### src/rtl/fifo_sync_lvl.sv
// Single-clock FIFO with occupancy level, almost-full/almost-empty thresholds,
// sticky overflow/underflow and synchronous flush. Define FIFO_FWFT_EN for first-word-fall-through reads.
module fifo_sync_lvl #(
  parameter int DATASIZE   = 8,
  parameter int ADDRSIZE   = 4,
  parameter int AFULL_THR  = 12,
  parameter int AEMPTY_THR = 2
) (
  input  logic                clk,
  input  logic                rst_n,
  input  logic                clr,
  input  logic                winc,
  input  logic [DATASIZE-1:0] wdata,
  input  logic                rinc,
  output logic [DATASIZE-1:0] rdata,
  output logic                wfull,
  output logic                rempty,
  output logic                walmost_full,
  output logic                ralmost_empty,
  output logic [ADDRSIZE:0]   level,
  output logic                overflow,
  output logic                underflow
);

  localparam int DEPTH = 1 << ADDRSIZE;
  localparam logic [ADDRSIZE:0] LP_DEPTH  = (ADDRSIZE+1)'(DEPTH);
  localparam logic [ADDRSIZE:0] LP_AFULL  = (ADDRSIZE+1)'(AFULL_THR);
  localparam logic [ADDRSIZE:0] LP_AEMPTY = (ADDRSIZE+1)'(AEMPTY_THR);
  localparam logic [ADDRSIZE:0] LP_ONE    = (ADDRSIZE+1)'(1);

  if (AFULL_THR < 1 || AFULL_THR > DEPTH) begin : g_bad_afull
    $error("fifo_sync_lvl: AFULL_THR=%0d outside 1..%0d", AFULL_THR, DEPTH);
  end
  if (AEMPTY_THR < 0 || AEMPTY_THR > DEPTH - 1) begin : g_bad_aempty
    $error("fifo_sync_lvl: AEMPTY_THR=%0d outside 0..%0d", AEMPTY_THR, DEPTH - 1);
  end

  logic [DATASIZE-1:0] r_mem [DEPTH];
  logic [ADDRSIZE:0]   r_wptr, r_rptr, r_level;
  logic                r_wfull, r_rempty, r_afull, r_aempty, r_ovf, r_udf;

  logic                w_wr_acc, w_rd_acc, w_wr_rej, w_rd_rej;
  logic [ADDRSIZE:0]   w_wptr_nx, w_rptr_nx, w_level_nx;

  // Flush dominates: while clr is high no request is accepted or flagged.
  assign w_wr_acc = winc & ~r_wfull  & ~clr;
  assign w_rd_acc = rinc & ~r_rempty & ~clr;
  assign w_wr_rej = winc &  r_wfull  & ~clr;
  assign w_rd_rej = rinc &  r_rempty & ~clr;

  assign w_wptr_nx  = clr ? '0 : (w_wr_acc ? r_wptr + LP_ONE : r_wptr);
  assign w_rptr_nx  = clr ? '0 : (w_rd_acc ? r_rptr + LP_ONE : r_rptr);
  assign w_level_nx = w_wptr_nx - w_rptr_nx;

  // NOTE: storage has no reset so it maps onto plain RAM; pointers alone define validity.
  always_ff @(posedge clk) begin
    if (w_wr_acc) r_mem[r_wptr[ADDRSIZE-1:0]] <= wdata;
  end

  // NOTE: all state updates are non-blocking so every register samples pre-edge values.
  always_ff @(posedge clk or negedge rst_n) begin
    if (!rst_n) begin
      r_wptr   <= '0;
      r_rptr   <= '0;
      r_level  <= '0;
      r_wfull  <= 1'b0;
      r_rempty <= 1'b1;
      r_afull  <= 1'b0;
      r_aempty <= 1'b1;
      r_ovf    <= 1'b0;
      r_udf    <= 1'b0;
    end else begin
      r_wptr   <= w_wptr_nx;
      r_rptr   <= w_rptr_nx;
      r_level  <= w_level_nx;
      r_wfull  <= (w_level_nx == LP_DEPTH);
      r_rempty <= (w_level_nx == '0);
      r_afull  <= (w_level_nx >= LP_AFULL);
      r_aempty <= (w_level_nx <= LP_AEMPTY);
      r_ovf    <= clr ? 1'b0 : (r_ovf | w_wr_rej);
      r_udf    <= clr ? 1'b0 : (r_udf | w_rd_rej);
    end
  end

`ifdef FIFO_FWFT_EN
  // Head word is presented directly; forced to zero while empty so reset reads zero.
  assign rdata = r_rempty ? '0 : r_mem[r_rptr[ADDRSIZE-1:0]];
`else
  logic [DATASIZE-1:0] r_rdata;

  always_ff @(posedge clk or negedge rst_n) begin
    if (!rst_n)        r_rdata <= '0;
    else if (w_rd_acc) r_rdata <= r_mem[r_rptr[ADDRSIZE-1:0]];
  end

  assign rdata = r_rdata;
`endif

  assign wfull         = r_wfull;
  assign rempty        = r_rempty;
  assign walmost_full  = r_afull;
  assign ralmost_empty = r_aempty;
  assign level         = r_level;
  assign overflow      = r_ovf;
  assign underflow     = r_udf;

endmodule

### config.mk
export PLATFORM = ihp-sg13g2
export DESIGN_NAME = fifo_sync_lvl
export DESIGN_NICKNAME = d
export VERILOG_FILES = /design/src/rtl/fifo_sync_lvl.sv
export SDC_FILE = /design/constraint.sdc
export NUM_CORES = 1
export LEC_CHECK = 0
export BUFFER_PORTS_ARGS = -buffer_cell sg13g2_buf_4
export CAP_MARGIN = 20
export CORE_MARGIN = 25
export CORE_UTILIZATION = 35
export DETAILED_ROUTE_END_ITERATION = 10
export RECOVER_POWER = 50
export SLEW_MARGIN = 20
export SYNTH_ARGS = -nofsm -noshare
export SYNTH_HDL_FRONTEND = slang
export SYNTH_SLANG_ARGS = --single-unit
### constraint.sdc
create_clock -name clk -period 1.95 [get_ports clk]
set_input_delay 0.39 -clock clk [delete_from_list [all_inputs] [get_ports clk]]
set_output_delay 0.39 -clock clk [all_outputs]
set_load 0.005 [all_outputs]
==> results by group, run 1 <==
Setup path
  – Crit path DAT: 2000 ps
  – Crit path max-delay cell type: mux4_1
  – Critical Path Max Stage Delay: 300 ps
  – Critical-path cell list: buf_1, buf_2, buf_1, mux4_1, mux4_1, mux2_1
  – Worst Setup Path Type: reg -> reg
  – Startpoint types: flop
  – Critical Path RT: 2200 ps
  – Crit-path max FO: 8
  – Worst setup EP type: flop

Place
  – Post-DP HPWL: 17200 um
  – Placed insts: 727
  – Placer Congestion: 0.494
  – I/O Buffers: 31
  – Post-Place Cell Area: 15200 um^2

Yosys
  – Synth Cell Area: 13800 um^2
  – XOR/XNOR share of the synthesized area: 2.41%
  – Post-synth cell types: 34
  – Combinational family with the most area after synthesis: multiplexers
  – Main synth FF type: dfrbpq_1
  – Sequential fraction of the synthesis area: 55.6%
  – Post-synthesis simple-gate area fraction: 6.47%
  – Mux share of post-synthesis cell area: 29.3%
  – Compound-Gate Fraction of Synth Area: 2.10%
  – Synth Warn #: 1
  – Mapped Cells: 552
  – Mapped Avg Cell Area: 25.0 um^2
  – Synth Register Bits: 157

Drt
  – Final wirelength: 24400 um
  – Routed vias: 4590
  – Final ANT Viol Nets: 0
  – DR iter-0 viols: 152
  – Via density: 5.89
  – Drt wl/cell: 31.3 um
  – DRC: 0
  – Drt pass-1 iters: 4

Global route
  – GR Util All Layers: 5.34%
  – Largest net degree at the start of global routing: 17
  – Vias in the first global route: 5061
  – Initial antenna violation count: 0
  – Gr ovfl total: 0
  – First-pass GRT wire length: 36800 um

Timing
  – Fin. Hold Viols: 0
  – Setup Viol. Count Final: 0
  – Tcrit/Tclk final: 89.6%
  – RSZ-0062 raised after global routing: no
  – Least-Margin Pin Slew: 414 ps
  – Fmax: 572 MHz
  – Rel. slew slack: 83.5%
  – Hold_ws: 214 ps
  – Minimum clock period: 1750 ps
  – Max-fanout violation count: 1
  – Clock skew: 6.00 ps
  – Max-slew violation count: 0
  – TNS Setup: 0 ps

Status
  – Failing checks: max-fanout violations
  – Status: finished, violations left

Clock network
  – Post-cts gate resize count: 0
  – Setup Buffers After CTS: 0
  – Clock-pin slew on the worst setup and hold paths: 30 ps
  – Clock sinks: 157
  – Root Buffer: buf_8
  – CTS buffer count: 49
  – CTS max path bufs: 3
  – Hold Buf Count CTS: 0
  – Clock Latency Late Sink: 370 ps
  – Maximum level of the CTS H-tree: 5
  – TritonCTS clock tree: built

Floorplan
  – Starting Density: 35.5%
  – Total I/O pin count: 32
  – DIE WIDTH: 249 um
  – Tap cell count: 0
  – Die Span Y: 249 um
  – Core Region: 39000 um^2
  – Die area: 61900 um^2
  – Row cnt: 52

Layout
  – Syn-to-layout area delta: 20.9%
  – Final design utilization: 42.9%
  – Design Area, Final: 16700 um^2
  – Non-filler instance count after layout: 779
  – # diodes: 0
  – Share of cells above drive strength 1: 9.24%
  – Fill cell count: 2244
  – Layout Nets: 791

Power and ir drop
  – Pwr dens: 559 nW/um^2
  – Static leakage: 1500 nW
  – Peak VDD IR: 3.99 mV

Worst hold path
  – Worst min path class: in -> reg

Flow run
  – Max Cap Viol: 0
==> power breakdown <==
part	internal [mW]	switching (mW)
logic	0.502	0.327
clock network	2.43	1.08
registers	4.88	0.129
==> kinds of logic (layout without fill, tap and decap cells) <==
| logic type | count (synthesis) | after routing |
|---|---|---|
| buffers and inverters | 65 | 165 |
| XOR/XNOR | 23 | 23 |
| flip-flops | 157 | 157 |
| other | 1 | 128 |
| AND/OR/NAND/NOR | 97 | 97 |
| multiplexers | 179 | 179 |
| AO/OA/AOI/OAI | 30 | 30 |
==> cell usage in the layout, fill, tap and decap left out, drive strengths merged <==
cell type,Yosys,final
xor2,9,9
nand2,18,18
nand3b,2,2
xnor2,14,14
nor4,5,5
inv,9,12
tiehi,1,128
mux2,139,139
a22oi,3,3
nand2b,5,5
a21o,2,2
nand3,9,9
nor3,8,8
a221oi,1,1
nor2,22,22
dlygate4sd2,0,16
nor2b,9,9
o21ai,12,12
and2,6,6
or3,2,2
and3,3,3
or4,2,2
buf,56,137
mux4,40,40
nand4,2,2
and4,3,3
a21oi,12,12
dfrbpq,157,157
or2,1,1
==> layout make-up <==
type                            count  area (um^2)  share of cell area, %
Timing Repair Buffer              104          974                   5.83
Tie cell                          128          929                   5.56
Multi-Input combinational cell    329         5560                   33.2
Inverter                            9         49.0                  0.293
Sequential cell                   157         7690                   46.0
Clock inverter                      3         16.3                 0.0977
Clock buffer                       49         1500                   9.00
==> metrics by stage <==
| stage | total power, mW | worst slack, ps |
|---|---|---|
| final | 9.35 | 202 |
| after global routing | 9.66 | 65.6 |
| after CTS | 9.45 | 255 |
| after detailed placement | 5.93 | 54.8 |
| after global placement | 5.92 | 110 |
| after floorplan | 5.61 | 325 |
==> state kept, by name, indices dropped and copies added (netlist names) <==
register	cells
underflow	1
walmost_full	1
rempty	1
r_mem	128
wfull	1
r_wptr	5
ralmost_empty	1
overflow	1
level	5
r_rptr	5
rdata	8
==> critical path, delay by kind of cell (launching register included) <==
kind	cells	cell delay (ps)
mux	3	610
flops	1	250
buf+inv	3	770
==> path summary, 6_finish.rpt <==
kind                                         end  cells after the start  slack, ps                start
setup / recovery            rdata[4]$_DFFE_PN0P_                      6        200  r_rptr[0]$_DFF_PN0_
hold / removal             r_mem[8][0]$_DFFE_PP_                      2        210             wdata[0]
setup reg to reg            rdata[4]$_DFFE_PN0P_                      6        200  r_rptr[0]$_DFF_PN0_
hold reg to reg              underflow$_DFF_PN0_                      2        280  underflow$_DFF_PN0_
max in group asynchronous   rdata[7]$_DFFE_PN0P_                      2       1220                rst_n
min in group asynchronous        wfull$_DFF_PN0_                      1        350                rst_n
==> metal layers <==
| metal | track usage, % | vias up | routed length [um] |
|---|---|---|---|
| Metal4 | 0 | 0 | 207 |
| Metal1 | - | 2483 | - |
| Metal2 | 12.2 | 2065 | 12400 |
| Metal5 | 0 | - | 0 |
| Metal3 | 9.43 | 42 | 11800 |
==> synthesized netlist by cell type, types with 4 or more instances <==
cell / count / area (um^2)
dfrbpq_1: 157 / 7690
mux2_1: 139 / 2520
buf_1: 46 / 334
mux4_1: 40 / 1520
nor2_1: 21 / 152
nand2_1: 16 / 116
xnor2_1: 14 / 203
a21oi_1: 12 / 109
o21ai_1: 12 / 109
inv_1: 9 / 49.0
nand3_1: 9 / 81.6
nor2b_1: 9 / 81.6
xor2_1: 9 / 131
nor3_1: 8 / 72.6
and2_1: 6 / 54.4
buf_8: 5 / 118
nand2b_1: 5 / 45.4
nor4_1: 4 / 43.5
(Power assumes the default switching activity.)
==> run 2, diff against run 1 <==
--- a/config.mk
+++ b/config.mk
@@ -7,8 +7,8 @@
 export LEC_CHECK = 0
 export BUFFER_PORTS_ARGS = -buffer_cell sg13g2_buf_4
 export CAP_MARGIN = 20
-export CORE_MARGIN = 25
 export CORE_UTILIZATION = 35
+export CTS_CLUSTER_DIAMETER = 60
 export DETAILED_ROUTE_END_ITERATION = 10
 export RECOVER_POWER = 50
 export SLEW_MARGIN = 20
==> run 2 against run 1 <==
  * The run still ends with max-fanout violations unresolved
  * Worst hold slack better by 11 ps
  * Sequential share of layout area increased by 0.075 points
  * Routed wire length down 2.1%
  * Clock power is essentially flat
  * First-iteration DRC count is 12% higher
  * Worst setup slack gained 59 ps
  * Largest power group unchanged
==> results by group, run 2 (synthesized netlist as in run 1, its figures left out) <==
Flow run
  – Max Cap Viol: 0 (unchanged)

Place
  – Post-DP HPWL: 16600 um (-3.7%)
  – Post-Place Cell Area: 15200 um^2 (-0.17%)
  – Placer Congestion: 0.456 (-7.8%)
  – DP Worst Slack: 85.1 ps (+30.4 ps)
  – I/O Buffers: 31 (unchanged)

Timing
  – Max-fanout violation count: 1 (unchanged)
  – Minimum clock period: 1690 ps (-58.7 ps)
  – Fin. Hold Viols: 0 (unchanged)
  – RSZ-0062 raised after global routing: no
  – Final worst slack: 261 ps (+58.7 ps)
  – Rel. slew slack: 83.4% (-0.10 points)
  – Fmax: 592 MHz (+3.5%)
  – Least-Margin Pin Slew: 416 ps (+2.53 ps)
  – Tcrit/Tclk final: 86.6% (-3.0 points)
  – Clock skew: 3.24 ps (-2.76 ps)
  – Setup Viol. Count Final: 0 (unchanged)
  – Max-slew violation count: 0 (unchanged)
  – TNS Setup: 0 ps (unchanged)

Layout
  – Syn-to-layout area delta: 20.7%
  – Design Area, Final: 16700 um^2 (-0.16%)
  – # diodes: 0 (unchanged)
  – Max FFs per register: 128 (unchanged)
  – Commonest cells after routing, fill and taps aside: dfrbpq_1 (157), mux2_1 (139), tiehi (128)
  – Commonest non-fill, non-tap cell in the layout: dfrbpq_1
  – Share of cells above drive strength 1: 9.18% (-0.058 points)
  – Layout Nets: 785 (-0.76%)

Clock network
  – Post-cts gate resize count: 0 (unchanged)
  – Clock-pin slew on the worst setup and hold paths: 20 ps (about the same)
  – CTS buffer count: 49 (unchanged)
  – Setup Buffers After CTS: 0 (unchanged)
  – CTS max path bufs: 3 (unchanged)
  – Clock Latency Late Sink: 370 ps (about the same)
  – Root Buffer: buf_8
  – Clock sinks: 157 (unchanged)
  – Maximum level of the CTS H-tree: 5 (unchanged)
  – Hold Buf Count CTS: 0 (unchanged)
  – TritonCTS clock tree: built

Drt
  – Final ANT Viol Nets: 0 (unchanged)
  – Routed Metal2 length: 11800 um (-5.2%)
  – DR iter-0 viols: 170 (+12%)
  – Via density: 5.98 (+1.6%)
  – DR WL Metal3: 11700 um (about the same)
  – Final wirelength: 23900 um (-2.1%)
  – Routed vias: 4626 (+0.78%)
  – Metal4 WL: 346 um (+67%)
  – DRC: 0 (unchanged)
  – Drt wl/cell: 30.9 um (-1.4%)
  – Drt pass-1 iters: 4 (unchanged)

Setup path
  – Startpoint types: flop
  – Critical R2R Capture: ralmost_empty$_DFF_PN1_
  – R2R Setup Slk: 260 ps (+60 ps)
  – Worst Setup Path Type: reg -> reg
  – Worst setup EP type: flop
  – Worst R2R Start: wfull$_DFF_PN0_
  – Critical Path RT: 2180 ps (-20 ps)
  – Crit path DAT: 1920 ps (-80 ps)
  – Crit-path max FO: 6 (-2)
  – Worst-case reg-to-reg path depth: 8 (+2)

Global route
  – GR Util All Layers: 5.93% (+0.58 points)
  – First-pass GRT wire length: 36200 um (-1.6%)
  – Vias in the first global route: 5084 (+0.45%)
  – Largest net degree at the start of global routing: 17 (unchanged)
  – Gr ovfl total: 0 (unchanged)
  – Initial antenna violation count: 0 (unchanged)

Worst hold path
  – Hold Path End: r_mem[8][5]$_DFFE_PP_
  – Worst min path class: in -> reg
  – Hold Crit Start: wdata[5]
  – Hold Path Cell Cnt: 2 (unchanged)

Floorplan
  – Row cnt: 52 (unchanged)
  – Die area: 54600 um^2 (-12%)
  – DIE WIDTH: 234 um (-6.0%)
  – Tap cell count: 0 (unchanged)
  – Die Span Y: 234 um (-6.0%)
  – Starting Density: 35.5% (unchanged)
  – Total I/O pin count: 32 (unchanged)
  – Core Region: 39000 um^2 (unchanged)

Status
  – Status: finished, violations left
  – Failing checks: max-fanout violations

Power and ir drop
  – Static leakage: 1500 nW (about the same)
  – Peak VDD IR: 5.92 mV (+48%)
  – Pwr dens: 559 nW/um^2 (about the same)
-- run 2: changes by cell type in the layout (fill, tap and decap cells not counted) --
cell and change:
buf_2 -1, nor2_1 +1, buf_4 +1, buf_1 -8
nor2_2 -1, dlygate4sd2_1 +2
-- run 2: worst max-delay path by stage --
stage / startpoint / endpoint / slack [ps] / cells past startpoint
finish: wfull$_DFF_PN0_ / ralmost_empty$_DFF_PN1_ / 260 / 8
global route: rempty$_DFF_PN1_ / ralmost_empty$_DFF_PN1_ / 90 / 8
CTS: rempty$_DFF_PN1_ / ralmost_empty$_DFF_PN1_ / 260 / 7
detailed placement: winc / ralmost_empty$_DFF_PN1_ / 90 / 10
global placement: winc / ralmost_empty$_DFF_PN1_ / 100 / 10
floorplan: clr / ralmost_empty$_DFF_PN1_ / 320 / 8
-- run 2: routing by layer --
metal	GRT usage [%]	share of wire (%)	vias up
Metal5	0	0	-
Metal4	0.0958	1.5	0
Metal3	10.8	49	38
Metal2	13.0	49	2126
Metal1	-	-	2462
-- run 2: layout make-up --
class / count / area [um^2]
tie: 128 / 929
sequential: 157 / 7690
multi-input combinational: 329 / 5550
timing repair buffer: 98 / 951
clock inverter: 3 / 16.3
inverter: 9 / 49.0
fill: 2259 / 22300
clock buffer: 49 / 1500
-- run 2: per-stage QoR --
step,util [%],power [mW],hold WS (ps),std cells
finish,42.8,9.34,225,773
floorplan,-,5.61,269,679
CTS,43.0,9.43,207,773
global route,42.8,9.64,202,773
detailed placement,39.1,5.91,293,721
global placement,39.1,5.91,280,721
-- run 2: worst max-delay path: stages (launching register included) --
cell,delay (ps)
dfrbpq_1,190
nand2b_1,170
buf_1,150
o21ai_1,140
nand2_1,180
and2_1,130
or4_1,210
a221oi_1,270
nand3_1,100
-- run 2: power by group --
part	total, mW	switching (mW)	internal [mW]
Combinational	0.819	0.309	0.509
Sequential	5.01	0.133	4.88
Clock	3.51	1.07	2.43
==> run 3, diff against run 2 <==
--- a/config.mk
+++ b/config.mk
@@ -5,9 +5,10 @@
 export SDC_FILE = /design/constraint.sdc
 export NUM_CORES = 1
 export LEC_CHECK = 0
-export BUFFER_PORTS_ARGS = -buffer_cell sg13g2_buf_4
+export BUFFER_PORTS_ARGS = -buffer_cell sg13g2_buf_1
 export CAP_MARGIN = 20
-export CORE_UTILIZATION = 35
+export CORE_MARGIN = 17
+export CORE_UTILIZATION = 30
 export CTS_CLUSTER_DIAMETER = 60
 export DETAILED_ROUTE_END_ITERATION = 10
 export RECOVER_POWER = 50
==> run 3 against run 2 <==
  * The flow still finishes with violations (max-fanout violations)
  * Total power shrank 0.28%
  * Final area shrank 0.97%
  * Clock power is essentially flat
  * Critical path type unchanged
  * Clock-buffer cell count is the same
==> results by group, run 3 (synthesized netlist as in run 1, its figures left out) <==
Layout
  – Syn-to-layout area delta: 19.6%
  – Layout Nets: 792 (+0.89%)
  – Multi-input logic area: 5550 um^2 (-0.13%)
  – # diodes: 0 (unchanged)
  – Commonest non-fill, non-tap cell in the layout: dfrbpq_1
  – Fill cell count: 2777 (+23%)
  – Commonest cells after routing, fill and taps aside: dfrbpq_1 (157), mux2_1 (139), tiehi (128)
  – Non-filler instance count after layout: 780 (+0.91%)
  – Flip-flop and latch area: 7690 um^2 (unchanged)
  – Max FFs per register: 128 (unchanged)
  – Share of cells above drive strength 1: 7.69% (-1.5 points)

Floorplan
  – Starting Density: 30.5% (-5.0 points)
  – DIE WIDTH: 249 um (+6.4%)
  – Row cnt: 56 (+7.7%)
  – Tap cell count: 0 (unchanged)
  – Core Region: 45300 um^2 (+16%)
  – Die area: 61800 um^2 (+13%)
  – Die Span Y: 249 um (+6.4%)
  – Total I/O pin count: 32 (unchanged)

Setup path
  – Worst Setup Path Type: reg -> reg
  – Worst R2R Start: r_rptr[0]$_DFF_PN0_
  – Startpoint types: flop
  – CP bufs+invs: 2 (+1)
  – Top delay family on crit path: multiplexers
  – Critical R2R Capture: rdata[0]$_DFFE_PN0P_
  – Critical Path RT: 2200 ps (+20 ps)
  – Critical Path Max Stage Delay: 370 ps (+100 ps)
  – Worst-case reg-to-reg path depth: 5 (-3)
  – Crit path max-delay cell type: buf_1
  – Worst setup EP type: flop
  – Crit-path max FO: 8 (+2)
  – R2R Setup Slk: 250 ps (about the same)
  – Crit path DAT: 1940 ps (+20 ps)
  – Critical-path cell list: buf_1, buf_1, mux4_1, mux4_1, mux2_1

Timing
  – Max-slew violation count: 0 (unchanged)
  – Fin. Hold Viols: 0 (unchanged)
  – Setup Viol. Count Final: 0 (unchanged)
  – Max-fanout violation count: 1 (unchanged)
  – RSZ-0062 raised after global routing: no
  – Rel. slew slack: 84.1% (+0.71 points)
  – Clock skew: 5.60 ps (+2.36 ps)
  – Minimum clock period: 1700 ps (+6.90 ps)
  – Fmax: 590 MHz (-0.41%)
  – Least-Margin Pin Slew: 398 ps (-17.9 ps)
  – Tcrit/Tclk final: 87.0% (+0.35 points)
  – TNS Setup: 0 ps (unchanged)

Drt
  – Final ANT Viol Nets: 0 (unchanged)
  – DRC: 0 (unchanged)
  – Drt wl/cell: 31.2 um (+1.1%)
  – Via density: 6.00 (+0.26%)
  – Drt pass-1 iters: 4 (unchanged)
  – Routed vias: 4680 (+1.2%)
  – Final wirelength: 24300 um (+2.0%)
  – DR iter-0 viols: 231 (+36%)

Worst hold path
  – Hold Path End: overflow$_DFF_PN0_
  – Worst min path class: in -> reg
  – Hold Crit Start: winc
  – Hold Path Cell Cnt: 3 (+1)

Power and ir drop
  – Clock power share: 37.8% (+0.3 points)
  – Static leakage: 1900 nW (+27%)
  – Logic pwr share: 8.4% (-0.4 points)
  – Switching Fraction: 16.5% (+0.30 points)
  – Final Power: 9.31 mW (-0.28%)
  – Sw power: 1.54 mW (+1.5%)
  – Internal power: 7.77 mW (-0.64%)
  – Pwr dens: 563 nW/um^2 (+0.69%)
  – Peak VDD IR: 5.33 mV (-10%)
  – Seq pwr share: 53.8% (about the same)

Clock network
  – Setup Buffers After CTS: 0 (unchanged)
  – Clock sinks: 157 (unchanged)
  – Clock-pin slew on the worst setup and hold paths: 20 ps (about the same)
  – CTS max path bufs: 3 (unchanged)
  – Post-cts gate resize count: 0 (unchanged)
  – Maximum level of the CTS H-tree: 5 (unchanged)
  – Hold Buf Count CTS: 0 (unchanged)
  – TritonCTS clock tree: built
  – CTS buffer count: 49 (unchanged)
  – Clock Latency Late Sink: 370 ps (about the same)
  – Root Buffer: buf_8

Global route
  – Largest net degree at the start of global routing: 17 (unchanged)
  – First-pass GRT wire length: 37300 um (+3.1%)
  – Initial antenna violation count: 0 (unchanged)
  – GR Util All Layers: 5.36% (-0.57 points)
  – Gr ovfl total: 0 (unchanged)
  – Vias in the first global route: 5074 (-0.20%)

Place
  – Post-DP HPWL: 17200 um (+4.0%)
  – Placer Congestion: 0.448 (-1.6%)
  – Placed insts: 728 (+0.97%)
  – I/O Buffers: 31 (unchanged)

Status
  – Failing checks: max-fanout violations
  – Status: finished, violations left

Flow run
  – Max Cap Viol: 0 (unchanged)
## run 3: cell type report
class,count,share of cell area [%]
tie,128,5.62
clock buffer,49,9.10
inverter,9,0.296
timing repair buffer,105,4.82
multi-input combinational,329,33.5
sequential,157,46.5
clock inverter,3,0.0988
## run 3: worst max-delay path by stage
stage	slack [ps]	startpoint	end	cells past startpoint
after global placement	130	winc	ralmost_empty$_DFF_PN1_	9
after detailed placement	100	winc	ralmost_empty$_DFF_PN1_	9
final	250	r_rptr[0]$_DFF_PN0_	rdata[0]$_DFFE_PN0P_	5
after floorplan	320	clr	ralmost_empty$_DFF_PN1_	8
after CTS	250	r_rptr[0]$_DFF_PN0_	rdata[0]$_DFFE_PN0P_	5
after global routing	100	rempty$_DFF_PN1_	ralmost_empty$_DFF_PN1_	8
## run 3: power by group through the flow
| stage | Sequential, mW | Combinational (mW) | Clock [mW] |
|---|---|---|---|
| final | 5.01 | 0.779 | 3.52 |
| after global routing | 5.04 | 0.860 | 3.71 |
| after CTS | 5.01 | 0.791 | 3.55 |
| after detailed placement | 5.05 | 0.786 | 0 |
| after global placement | 5.05 | 0.780 | 0 |
| after floorplan | 5.00 | 0.609 | 0 |
## run 3: tightest hold or removal path, stage by stage
cell,delay [ps]
buf_1,70
a21oi_1,70
nor2_1,30
## run 3: through the flow
step / util, % / setup WS, ps / hold slack, ps / cell area (um^2)
after floorplan: - / 325 / 269 / 14700
after global placement: 33.2 / 127 / 274 / 15000
after detailed placement: 33.2 / 98.0 / 272 / 15000
after CTS: 36.5 / 247 / 205 / 16600
after global routing: 36.5 / 95.4 / 216 / 16500
final: 36.5 / 254 / 228 / 16500
## run 3: metal layers
metal   vias up  wire length [um]  GRT usage, %
Metal1     2483                 -             -
Metal2     2152             12500          12.3
Metal3       45             11600          9.28
Metal4        0               247         0.112
Metal5        -                 0             0
